--- src/rtl/common_cells_pkg.sv ---
// rtl/common_cells_pkg.sv - shared types and constants for the common-cells FIFO stages
package common_cells_pkg;

    typedef enum logic [1:0] {
        EMPTY = 2'd0,
        ONE   = 2'd1,
        FULL  = 2'd2
    } pop_state_e;

    localparam int POP_OCC_WIDTH = 2;

endpackage

--- src/rtl/beat_counter.sv ---
// rtl/beat_counter.sv - wrapping event counter with synchronous clear
module beat_counter #(
    parameter int WIDTH = 16
) (
    input  logic             clk_i,
    input  logic             rst_i,
    input  logic             clear_i,
    input  logic             en_i,
    output logic [WIDTH-1:0] count_o
);

    logic [WIDTH-1:0] count_q;
    logic [WIDTH-1:0] count_d;

    always_comb begin
        count_d = count_q;
        if (clear_i) begin
            count_d = '0;
        end else if (en_i) begin
            count_d = count_q + WIDTH'(1);
        end
    end

    always_ff @(posedge clk_i or posedge rst_i) begin
        if (rst_i) begin
            count_q <= '0;
        end else begin
            count_q <= count_d;
        end
    end

    assign count_o = count_q;

endmodule

--- src/rtl/fifo_pop_stage.sv ---
// rtl/fifo_pop_stage.sv - drains a non-fall-through FIFO into a registered valid/ready stream
module fifo_pop_stage
    import common_cells_pkg::*;
#(
    parameter type dtype     = logic [31:0],
    parameter int  CNT_WIDTH = 16
) (
    input  logic                     clk_i,
    input  logic                     rst_i,
    input  logic                     flush_i,
    input  logic                     fifo_empty_i,
    input  dtype                     fifo_data_i,
    output logic                     fifo_pop_o,
    output logic                     valid_o,
    input  logic                     ready_i,
    output dtype                     data_o,
    output logic [POP_OCC_WIDTH-1:0] occupancy_o,
    output logic [CNT_WIDTH-1:0]     beats_o
);

    pop_state_e state_q;
    pop_state_e state_d;
    dtype       a_q;
    dtype       a_d;
    dtype       b_q;
    dtype       b_d;
    logic       fill;
    logic       hs;

    assign fill = fifo_pop_o;
    assign hs   = valid_o & ready_i;

    always_ff @(posedge clk_i or posedge rst_i) begin
        if (rst_i) begin
            state_q <= EMPTY;
            a_q     <= '0;
            b_q     <= '0;
        end else begin
            state_q <= state_d;
            a_q     <= a_d;
            b_q     <= b_d;
        end
    end

    // A always holds the older entry; B is only written when A is stalled.
    always_comb begin
        state_d = state_q;
        a_d     = a_q;
        b_d     = b_q;
        if (flush_i) begin
            state_d = EMPTY;
        end else begin
            case (state_q)
                EMPTY: begin
                    if (fill) begin
                        a_d     = fifo_data_i;
                        state_d = ONE;
                    end
                end
                ONE: begin
                    if (hs && fill) begin
                        a_d = fifo_data_i;
                    end else if (hs) begin
                        state_d = EMPTY;
                    end else if (fill) begin
                        b_d     = fifo_data_i;
                        state_d = FULL;
                    end
                end
                FULL: begin
                    if (hs) begin
                        a_d     = b_q;
                        state_d = ONE;
                    end
                end
                default: state_d = EMPTY;
            endcase
        end
    end

    // Pop depends only on registered state, keeping ready_i off the pop path.
    always_comb begin
        fifo_pop_o  = !rst_i && !flush_i && !fifo_empty_i && (state_q != FULL);
        valid_o     = (state_q != EMPTY);
        data_o      = a_q;
        occupancy_o = '0;
        case (state_q)
            ONE:     occupancy_o = POP_OCC_WIDTH'(1);
            FULL:    occupancy_o = POP_OCC_WIDTH'(2);
            default: occupancy_o = '0;
        endcase
    end

    beat_counter #(
        .WIDTH (CNT_WIDTH)
    ) u_beat_counter (
        .clk_i   (clk_i),
        .rst_i   (rst_i),
        .clear_i (flush_i),
        .en_i    (hs),
        .count_o (beats_o)
    );

endmodule

--- config.mk ---
export PLATFORM = ihp-sg13g2
export DESIGN_NAME = fifo_pop_stage
export DESIGN_NICKNAME = d
export VERILOG_FILES = /design/src/rtl/common_cells_pkg.sv /design/src/rtl/beat_counter.sv /design/src/rtl/fifo_pop_stage.sv
export SDC_FILE = /design/constraint.sdc
export NUM_CORES = 1
export LEC_CHECK = 0
export ABC_CLOCK_PERIOD_IN_PS = 1920
export BUFFER_PORTS_ARGS = -buffer_cell sg13g2_buf_2
export CAP_MARGIN = 25
export CORE_MARGIN = 20
export CORE_UTILIZATION = 40
export CTS_BUF_LIST = sg13g2_buf_4 sg13g2_buf_8
export DETAILED_ROUTE_END_ITERATION = 6
export PLACE_DENSITY = 0.72
export SLEW_MARGIN = 20
export SYNTH_ARGS = -nofsm -noshare
export SYNTH_HDL_FRONTEND = slang
export SYNTH_SLANG_ARGS = --single-unit
--- constraint.sdc ---
create_clock -name clk_i -period 1.92 [get_ports clk_i]
set_input_delay 0.096 -clock clk_i [delete_from_list [all_inputs] [get_ports clk_i]]
set_output_delay 0.096 -clock clk_i [all_outputs]
set_load 0.01 [all_outputs]
==> results of run 1 <==
layer usage:
metal   vias up  part of all wire (%)  global-route usage, %
Metal1     1374                     -                      -
Metal2     1130                    54                  14.63
Metal3       12                    46                  9.900
Metal4        0                  0.18                      0
Metal5        -                     0                      0
flip-flops by register name (all words and copies together) (netlist names):
register and count:
b_q 32, data_o 32, state_q 2, u_beat_counter.count_o 16
worst register-to-register path, delay by kind of cell (launching register included):
| family | cells | stage delay (ns) |
|---|---|---|
| muxes | 1 | 0.21 |
| DFF | 1 | 0.23 |
| and+or+nand+nor | 2 | 0.27 |
| buffers and inverters | 2 | 0.32 |
| AOI/OAI and AO/OA | 1 | 0.22 |
area by class of cell:
type | instances | area share, %
clock buffers | 17 | 4.522
clock inverters | 14 | 0.8792
inverters | 8 | 0.5652
multi-input cells | 172 | 29.24
flip-flops and latches | 82 | 46.35
repair buffers | 155 | 18.44
through the flow:
stage | utilization [%] | hold slack, ns | instances | instance area (um2) | total power [mW]
6_report | 53.42 | 0.05099 | 448 | 8667 | 4.266
5_1_grt | 53.42 | 0.02955 | 448 | 8667 | 4.438
4_1_cts | 53.42 | 0.03636 | 448 | 8667 | 4.310
3_5_place_dp | 47.11 | 0.2991 | 383 | 7644 | 3.156
3_3_place_gp | 47.11 | 0.2962 | 383 | 7644 | 3.145
2_1_floorplan | - | 0.2191 | 277 | 6795 | 2.953
what timing repair did:
item,CTS,global route
endpoints found under the setup margin,0,0
hold endpoints to repair,33,0
hold buffers,34,0
kinds of logic (layout without fill, tap and decap cells):
logic type | after synthesis | count (layout) | share of synthesized area, %
mux | 100 | 100 | 26.70
flops | 82 | 82 | 59.12
simple gates | 50 | 50 | 6.943
buf+inv | 23 | 194 | 3.578
compound gates | 14 | 14 | 1.949
xor+xnor | 8 | 8 | 1.709
power groups by stage:
| stage | combinational, mW | sequential, mW | clock (mW) |
|---|---|---|---|
| finish | 0.445 | 2.72 | 1.10 |
| global placement | 0.405 | 2.74 | 0 |
| detailed placement | 0.414 | 2.74 | 0 |
| floorplan | 0.200 | 2.75 | 0 |
| CTS | 0.456 | 2.72 | 1.13 |
| global route | 0.487 | 2.74 | 1.21 |
worst max path at each step:
| stage | startpoint | to | slack (ns) | cells past startpoint |
|---|---|---|---|---|
| after floorplan | rst_i | b_q[0] | 0.19 | 1 |
| after global placement | state_q[1] | data_o[23] | 0.60 | 6 |
| after detailed placement | state_q[1] | data_o[31] | 0.54 | 6 |
| after CTS | state_q[1] | data_o[16] | 0.54 | 6 |
| after global routing | state_q[0] | b_q[2] | 0.42 | 4 |
| final | state_q[1] | data_o[31] | 0.55 | 6 |
cells in the final DEF, fill, tap and decap left out, types with 3 or more instances in the layout:
cell type,n
buf_1,30
inv_1,21
xnor2_1,7
or3_1,5
buf_8,16
nand2_1,5
nor3_1,4
buf_2,91
mux2_1,100
o21ai_1,7
dlygate4sd3_1,34
nand4_1,3
nor2b_1,7
a21oi_1,6
nor2_1,15
dfrbpq_1,82
==> flow_metrics.tcl, run 1 <==
set metrics [dict create \
    gp_congestion 0.5356 \
    synth_common_cells "100 x mux2_1, 82 x dfrbpq_1, 15 x nor2_1" \
    crit-reg2reg-launch "state_q[1]" \
    dr_wl_metal3_um 5760 \
    seq_area_mm2 0.004017 \
    synth_top_area_cell "dfrbpq_1" \
    final_max_slew_viol_count 0 \
    synthFlopType "dfrbpq_1" \
    n_fill_cell 854 \
    r2r-end "data_o[31]" \
    hold_class "in -> reg" \
    syn-num-nets 314 \
    p_switching_uw 703.1 \
    timing.final.crit_share_pct 71.60 \
    yosys.cell_types.count 26 \
    dr.pass1.iters 4 \
    grtUsageTotal_pct 5.999 \
    ir_worst_vdd_uv 4449 \
    p_int_mw 3.562 \
    critPathBufInv 2 \
    die_x_um 170.3 \
    status "complete, but fails checks" \
    cp.required_ns 2.14 \
    cts_root_buffer "buf_4" \
    cp_slowest_cell "buf_1" \
    antenna_found_initial 0 \
    rsz0062_at_grt "false" \
    hold_viol 0 \
    max_slew.worst_pin.slew_ns 0.3984 \
    ant_nets 0 \
    pwr-share-clk_pct 25.9 \
    num_vias 2516 \
    grt_pass1_wl_um 19260 \
    tap-cell-count 0 \
    core.rowCount 33 \
    grt_pass1_vias 2810 \
    yosys_warnings 1 \
    seqPwrFrac_pct 63.7 \
    crit_arrival_ns 1.59 \
    multiInputGateArea_mm2 0.002535 \
    dp_worst_setup_slack_ns 0.5350 \
    dieArea_mm2 0.02901 \
    drv_cap 0 \
    netlist_instances 277 \
    slew_headroom_pct 84.11 \
    syn2layout_area_growth_pct 27.56 \
    worst-r2r-setup-slack_ns 0.55 \
    violations "fanout limit" \
    setup_viol 0 \
    drive_above_1_share_pct 24.78 \
    clock-sinks 82 \
    cts_resized 0 \
    crit_chain "nand2b_1 -> inv_4 -> nand2_1 -> a21oi_2 -> buf_1 -> mux2_1" \
    power_leakage_nw 537.7 \
    syn_area_mm2 0.006795 \
    h-tree-depth 4 \
    yosysMostFrequentCell "mux2_1" \
    hold_path.startpoint "fifo_empty_i" \
    crit_fanout 8 \
    ys_seq_elements 82 \
    skew_ns 0.006302 \
    hold_end "state_q[1]" \
    setup_tns_ns 0 \
    wl_metal2_um 6673 \
    rr_worst_depth 6 \
    place.port_buffers 88 \
    cts_setup_buffers 0 \
    endpoint_kind "flop" \
    cts_buffer_depth 2 \
    setup_slack_ns 0.5452 \
    grt_overflow 0 \
    hpwl_um 9384 \
    drt-total-wl_um 12460 \
    fmax_mhz 727.4 \
    nets 473 \
    dr.first_iter.drc_count 102 \
    synth_seq_area_share_pct 59.12 \
    drc 0 \
    path_class "reg -> reg" \
    holdPathStages 4 \
    cts_tree "built" \
    finalCriticalPeriod_ns 1.375 \
    critical_path.max_stage_delay_ns 0.26 \
    cts.clk_slew.worst_paths_ns 0.03 \
    via_per_inst 5.616 \
    cellPowerDensity_mw_per_mm2 492.2 \
    combPwrFrac_pct 10.4 \
    synth.top_cell.area_share_pct 59.12 \
    wire_per_inst_um 27.80 \
    pin_count 89 \
    clk_latency_ns 0.34 \
    design.core.area_mm2 0.01623 \
    num_antenna_cells 0 \
    wl_metal4_um 23 \
    die_y_um 170.3 \
    initial_core_util_pct 41.88 \
    cp_top_family "buffers and inverters" \
    numCtsBuffers 17 \
    netSwitchingFraction_pct 16.48 \
    drv_fanout 1 \
    avgSynthCellArea_um2 24.53 \
    grt_max_degree 17 \
    startpoint_type "flop" \
    yosys-top-cells-area "dfrbpq_1 59%, mux2_1 27%, nor2_1 1.6%" \
]
No activity file was read; power rests on OpenSTA's default activity.
==> inputs of run 2 (changes only) <==
--- a/config.mk
+++ b/config.mk
@@ -5,7 +5,7 @@
 export SDC_FILE = /design/constraint.sdc
 export NUM_CORES = 1
 export LEC_CHECK = 0
-export ABC_CLOCK_PERIOD_IN_PS = 1920
+export ABC_CLOCK_PERIOD_IN_PS = 1420
 export BUFFER_PORTS_ARGS = -buffer_cell sg13g2_buf_2
 export CAP_MARGIN = 25
 export CORE_MARGIN = 20
==> constraint.sdc (replaced) <==
create_clock -name clk_i -period 1.42 [get_ports clk_i]
set_input_delay 0.071 -clock clk_i [delete_from_list [all_inputs] [get_ports clk_i]]
set_output_delay 0.071 -clock clk_i [all_outputs]
set_load 0.01 [all_outputs]
==> run 2 against run 1 <==
The run still ends with fanout limit unresolved. Via count is 1.5% higher. Clock-buffer cell count did not move. Register-to-register slack lost 0.38 ns. Worst hold slack improved by 0.078 ns. Core utilization is 0.93 points higher. Final cell count grew 2.0%. Final area increased by 1.7%. Critical endpoint is now u_beat_counter.count_o[8].
==> flow_metrics.tcl, run 2 (synthesis gave the netlist of run 1 again) <==
set metrics [dict create \
    crit_chain "nand4_1 -> or4_1 -> buf_1 -> or3_1 -> a21oi_1" \
    setup_tns_ns 0 \
    cts_setup_buffers 0 \
    place.port_buffers 88 \
    hold_end "state_q[0]" \
    dr.first_iter.drc_count 85 \
    timing.final.crit_share_pct 88.05 \
    r2r-end "u_beat_counter.count_o[8]" \
    clk_latency_ns 0.33 \
    final_max_slew_viol_count 0 \
    max_slew.worst_pin.slew_ns 0.2932 \
    hold_viol 0 \
    crit_fanout 8 \
    num_antenna_cells 0 \
    status "complete, but fails checks" \
    worst-r2r-setup-slack_ns 0.17 \
    finalCriticalPeriod_ns 1.250 \
    cts_tree "built" \
    wire_per_inst_um 27.66 \
    drt-total-wl_um 12640 \
    mostFrequentLayoutCell "mux2_1" \
    wl_metal4_um 44 \
    grt_pass1_wl_um 19620 \
    dr_wl_metal3_um 5969 \
    setup_viol 0 \
    ir_worst_vdd_uv 8952 \
    cts.clk_slew.worst_paths_ns 0.03 \
    rr_worst_depth 5 \
    hpwl_um 9542 \
    core.rowCount 33 \
    hold_path.startpoint "fifo_empty_i" \
    endpoint_kind "flop" \
    cts_buffer_depth 2 \
    initial_core_util_pct 41.88 \
    nets 482 \
    syn2layout_area_growth_pct 29.77 \
    crit-reg2reg-launch "u_beat_counter.count_o[1]" \
    drv_cap 0 \
    via_per_inst 5.586 \
    n_fill_cell 854 \
    pin_count 89 \
    cellPowerDensity_mw_per_mm2 657.9 \
    design.core.area_mm2 0.01623 \
    ant_nets 0 \
    fmax_mhz 799.8 \
    numCtsBuffers 17 \
    utilization_pct 54.34 \
    antenna_found_initial 0 \
    cp_slowest_cell "or4_1" \
    cts_root_buffer "buf_4" \
    grt_max_degree 17 \
    hold_class "in -> reg" \
    die_y_um 170.3 \
    layout_common_cells "100 x mux2_1, 91 x buf_2, 82 x dfrbpq_1" \
    power_leakage_nw 532.1 \
    gp_congestion 0.5309 \
    die_x_um 170.3 \
    seq_area_mm2 0.004017 \
    rsz0062_at_grt "false" \
    wl_metal2_um 6625 \
    dr.pass1.iters 4 \
    holdPathStages 5 \
    tap-cell-count 0 \
    dieArea_mm2 0.02901 \
    violations "fanout limit" \
    grt_pass1_vias 2906 \
    h-tree-depth 4 \
    crit_arrival_ns 1.45 \
    grtUsageTotal_pct 6.106 \
    drive_above_1_share_pct 25.38 \
    skew_ns 0.004243 \
    path_class "reg -> reg" \
    drc 0 \
    multiInputGateArea_mm2 0.002535 \
    drv_fanout 1 \
    num_vias 2553 \
    slew_headroom_pct 88.31 \
    cp.required_ns 1.62 \
    critical_path.max_stage_delay_ns 0.31 \
    startpoint_type "flop" \
    clock-sinks 82 \
    grt_overflow 0 \
]
==> run 2: cell count changes in the layout (fill, tap and decap cells not counted), sizes merged <==
| cell | before | now |
|---|---|---|
| dlygate4sd3 | 34 | 36 |
| buf | 138 | 145 |
==> run 2: report_power, final <==
group | total [mW] | internal, mW | switching [mW]
registers | 3.67 | 3.56 | 0.113
logic | 0.627 | 0.391 | 0.236
clock network | 1.50 | 0.878 | 0.624
total | 5.80 | 4.83 | 0.972
==> run 2: routing by layer <==
metal / track usage (%) / vias to the layer above / share of wire, %
Metal2: 14.82 / 1152 / 52
Metal5: 0 / - / 0
Metal3: 10.13 / 8 / 47
Metal1: - / 1393 / -
Metal4: 0 / 0 / 0.35
==> run 2: cell type report <==
class | count | area share, %
clock buffers | 17 | 4.444
clock inverters | 14 | 0.8642
inverters | 8 | 0.5761
multi-input cells | 172 | 28.74
flip-flops and latches | 82 | 45.56
repair buffers | 164 | 19.81
==> run 2: worst max-delay path by stage <==
stage / startpoint / to / cells past startpoint
2_1_floorplan: state_q[1] / u_beat_counter.count_o[15] / 5
3_3_place_gp: state_q[1] / data_o[17] / 6
3_5_place_dp: u_beat_counter.count_o[2] / u_beat_counter.count_o[10] / 5
4_1_cts: u_beat_counter.count_o[2] / u_beat_counter.count_o[10] / 5
5_1_grt: u_beat_counter.count_o[1] / u_beat_counter.count_o[10] / 5
6_report: u_beat_counter.count_o[1] / u_beat_counter.count_o[8] / 5
==> run 2: repair_timing <==
action / in CTS / in global routing
resized for setup: 0 / 0
hold endpoints to repair: 35 / 0
hold buffers: 36 / 0
==> run 2: per-stage QoR <==
stage,instances,worst slack [ns],power [mW],hold slack (ns),area (um2)
floorplan,277,0.3369,3.986,0.1830,6797
global placement,390,0.2203,4.263,0.2542,7762
detailed placement,390,0.1903,4.278,0.2637,7762
CTS,457,0.1746,5.866,0.09416,8818
global route,457,0.07534,6.017,0.1225,8818
finish,457,0.1697,5.801,0.1291,8818
==> run 2: worst max-delay path: cells and delay by family (launching register included) <==
kind            cells  cell delay, ns
simple gates        3            0.62
flops               1            0.24
buf+inv             1            0.18
compound gates      1            0.07
==> inputs of run 3 (changes only) <==
--- a/config.mk
+++ b/config.mk
@@ -9,10 +9,10 @@
 export BUFFER_PORTS_ARGS = -buffer_cell sg13g2_buf_2
 export CAP_MARGIN = 25
 export CORE_MARGIN = 20
-export CORE_UTILIZATION = 40
+export CORE_UTILIZATION = 56
 export CTS_BUF_LIST = sg13g2_buf_4 sg13g2_buf_8
 export DETAILED_ROUTE_END_ITERATION = 6
-export PLACE_DENSITY = 0.72
+export PLACE_DENSITY = 0.93
 export SLEW_MARGIN = 20
 export SYNTH_ARGS = -nofsm -noshare
 export SYNTH_HDL_FRONTEND = slang
==> constraint.sdc (replaced) <==
create_clock -name clk_i -period 1.42 [get_ports clk_i]
set_input_delay 0 -clock clk_i [delete_from_list [all_inputs] [get_ports clk_i]]
set_output_delay 0 -clock clk_i [all_outputs]
set_load 0.01 [all_outputs]
==> run 3 against run 2 <==
The run still ends with fanout limit unresolved. Maximum frequency fell by 5.1%. Flip-flop and latch count unchanged. Final area is essentially flat. Final cell count is 0.22% lower. Routed wire length up 0.74%. Non-clock buffer count down 1. Sequential share of layout area is essentially flat. Die area decreased by 22%. Sequential power about the same. Clock skew decreased by 0.0015 ns. Core utilization rose by 21 points. Register-to-register slack worse by 0.07 ns. Critical endpoint is now data_o[30]. Highest routed layer unchanged.
==> flow_metrics.tcl, run 3 (synthesis gave the netlist of run 1 again) <==
set metrics [dict create \
    place.port_buffers 88 \
    netSwitchingFraction_pct 16.86 \
    timing.final.crit_share_pct 92.79 \
    wl_metal4_um 99 \
    seqPwrFrac_pct 63.3 \
    wl_metal2_um 7145 \
    wire_per_inst_um 27.92 \
    grtUsageTotal_pct 8.035 \
    drc 0 \
    critPathBufInv 3 \
    setup_tns_ns 0 \
    hold_buffers 38 \
    critical_path.max_stage_delay_ns 0.21 \
    cp.required_ns 1.64 \
    max_slew.worst_pin.slew_ns 0.3667 \
    cp_slowest_cell "dfrbpq_1" \
    syn2layout_area_growth_pct 29.85 \
    antenna_found_initial 0 \
    hpwl_um 9110 \
    drt-total-wl_um 12730 \
    drv_fanout 1 \
    finalCriticalPeriod_ns 1.318 \
    crit_fanout 8 \
    ant_nets 0 \
    nets 481 \
    final_max_slew_viol_count 0 \
    power_leakage_nw 256.3 \
    hold_class "in -> reg" \
    dr.pass1.iters 4 \
    path_class "reg -> reg" \
    mostFrequentLayoutCell "mux2_1" \
    utilization_pct 75.84 \
    combPwrFrac_pct 10.8 \
    numCtsBuffers 17 \
    cts_resized 0 \
    pwr-share-clk_pct 25.9 \
    cts_tree "built" \
    cts_root_buffer "buf_4" \
    crit_chain "nand2b_1 -> buf_2 -> buf_1 -> buf_2 -> mux2_1 -> mux2_1" \
    grt_pass1_vias 2966 \
    rsz0062_at_grt "false" \
    design_power_total_mw 5.806 \
    drv_cap 0 \
    drive_above_1_share_pct 26.32 \
    crit-reg2reg-launch "state_q[0]" \
    num_antenna_cells 0 \
    via_per_inst 5.796 \
    endpoint_kind "flop" \
    setup_viol 0 \
    cts.clk_slew.worst_paths_ns 0.03 \
    layout_common_cells "100 x mux2_1, 94 x buf_2, 82 x dfrbpq_1" \
    cellPowerDensity_mw_per_mm2 658.1 \
    crit_arrival_ns 1.53 \
    p_switching_uw 978.7 \
    h-tree-depth 4 \
    die_y_um 150.2 \
    slew_headroom_pct 85.37 \
    ir_worst_vdd_uv 9399 \
    clk_latency_ns 0.33 \
    design.core.area_mm2 0.01163 \
    r2r-end "data_o[30]" \
    cts_setup_buffers 0 \
    hold_path.startpoint "fifo_data_i[28]" \
    pin_count 89 \
    core.rowCount 28 \
    status "complete, but fails checks" \
    fmax_mhz 758.9 \
    clock-sinks 82 \
    worst-r2r-setup-slack_ns 0.10 \
    grt_overflow 0 \
    skew_ns 0.002701 \
    rr_worst_depth 6 \
    holdPathStages 3 \
    cts_buffer_depth 2 \
    hold_end "b_q[28]" \
    cp_top_family "buffers and inverters" \
    grt_pass1_wl_um 20060 \
    dieArea_mm2 0.02255 \
    initial_core_util_pct 58.41 \
    dr_wl_metal3_um 5487 \
    die_x_um 150.2 \
    num_vias 2643 \
    startpoint_type "flop" \
    tap-cell-count 0 \
    hold_viol 0 \
    dr.first_iter.drc_count 117 \
    gp_congestion 0.5745 \
    violations "fanout limit" \
    grt_max_degree 17 \
    p_int_mw 4.827 \
]
==> run 3: changes by cell type in the layout (fill, tap and decap cells not counted), sizes merged <==
| cell | previous run | this run |
|---|---|---|
| buf | 145 | 142 |
| dlygate4sd3 | 36 | 38 |
==> run 3: power groups by stage <==
| stage | Clock [mW] | Sequential (mW) | Combinational, mW |
|---|---|---|---|
| 6_report | 1.50 | 3.68 | 0.626 |
| 5_1_grt | 1.62 | 3.71 | 0.680 |
| 4_1_cts | 1.52 | 3.68 | 0.632 |
| 3_5_place_dp | 0 | 3.71 | 0.567 |
| 3_3_place_gp | 0 | 3.70 | 0.554 |
| 2_1_floorplan | 0 | 3.71 | 0.271 |
==> run 3: worst reg2reg max path: stages (launching register included) <==
cell and delay [ns]:
dfrbpq_1 0.21, nand2b_1 0.12, buf_2 0.15, buf_1 0.21
buf_2 0.21, mux2_1 0.19, mux2_1 0.11
==> run 3: final cells by class <==
class                           instances  area, um2
Inverter                                8      50.80
Fill cell                             437       2811
Clock inverter                         14      76.20
Clock buffer                           17      391.9
Multi-Input combinational cell        172       2535
Timing Repair Buffer                  163       1753
Sequential cell                        82       4017
==> run 3: worst max-delay path by stage <==
stage	from	end	cells past startpoint
5_1_grt	state_q[0]	data_o[26]	6
6_report	state_q[0]	data_o[30]	6
2_1_floorplan	state_q[1]	u_beat_counter.count_o[15]	5
3_5_place_dp	state_q[0]	data_o[27]	6
4_1_cts	state_q[0]	data_o[30]	6
3_3_place_gp	state_q[0]	data_o[26]	6
==> run 3: through the flow <==
stage	setup WS (ns)	std cells	hold WS [ns]	instance area [um2]
2_1_floorplan	0.3369	277	0.04104	6797
3_3_place_gp	0.1511	387	0.1825	7735
3_5_place_dp	0.1071	387	0.1892	7735
4_1_cts	0.09247	456	0.2132	8823
5_1_grt	0.03287	456	0.2141	8823
6_report	0.1024	456	0.2320	8823
==> run 3: per-layer routing <==
| layer | up-vias | part of all wire [%] | track usage [%] |
|---|---|---|---|
| Metal4 | 0 | 0.78 | 0 |
| Metal1 | 1393 | - | - |
| Metal5 | - | 0 | 0 |
| Metal2 | 1220 | 56 | 21.01 |
| Metal3 | 30 | 43 | 12.18 |
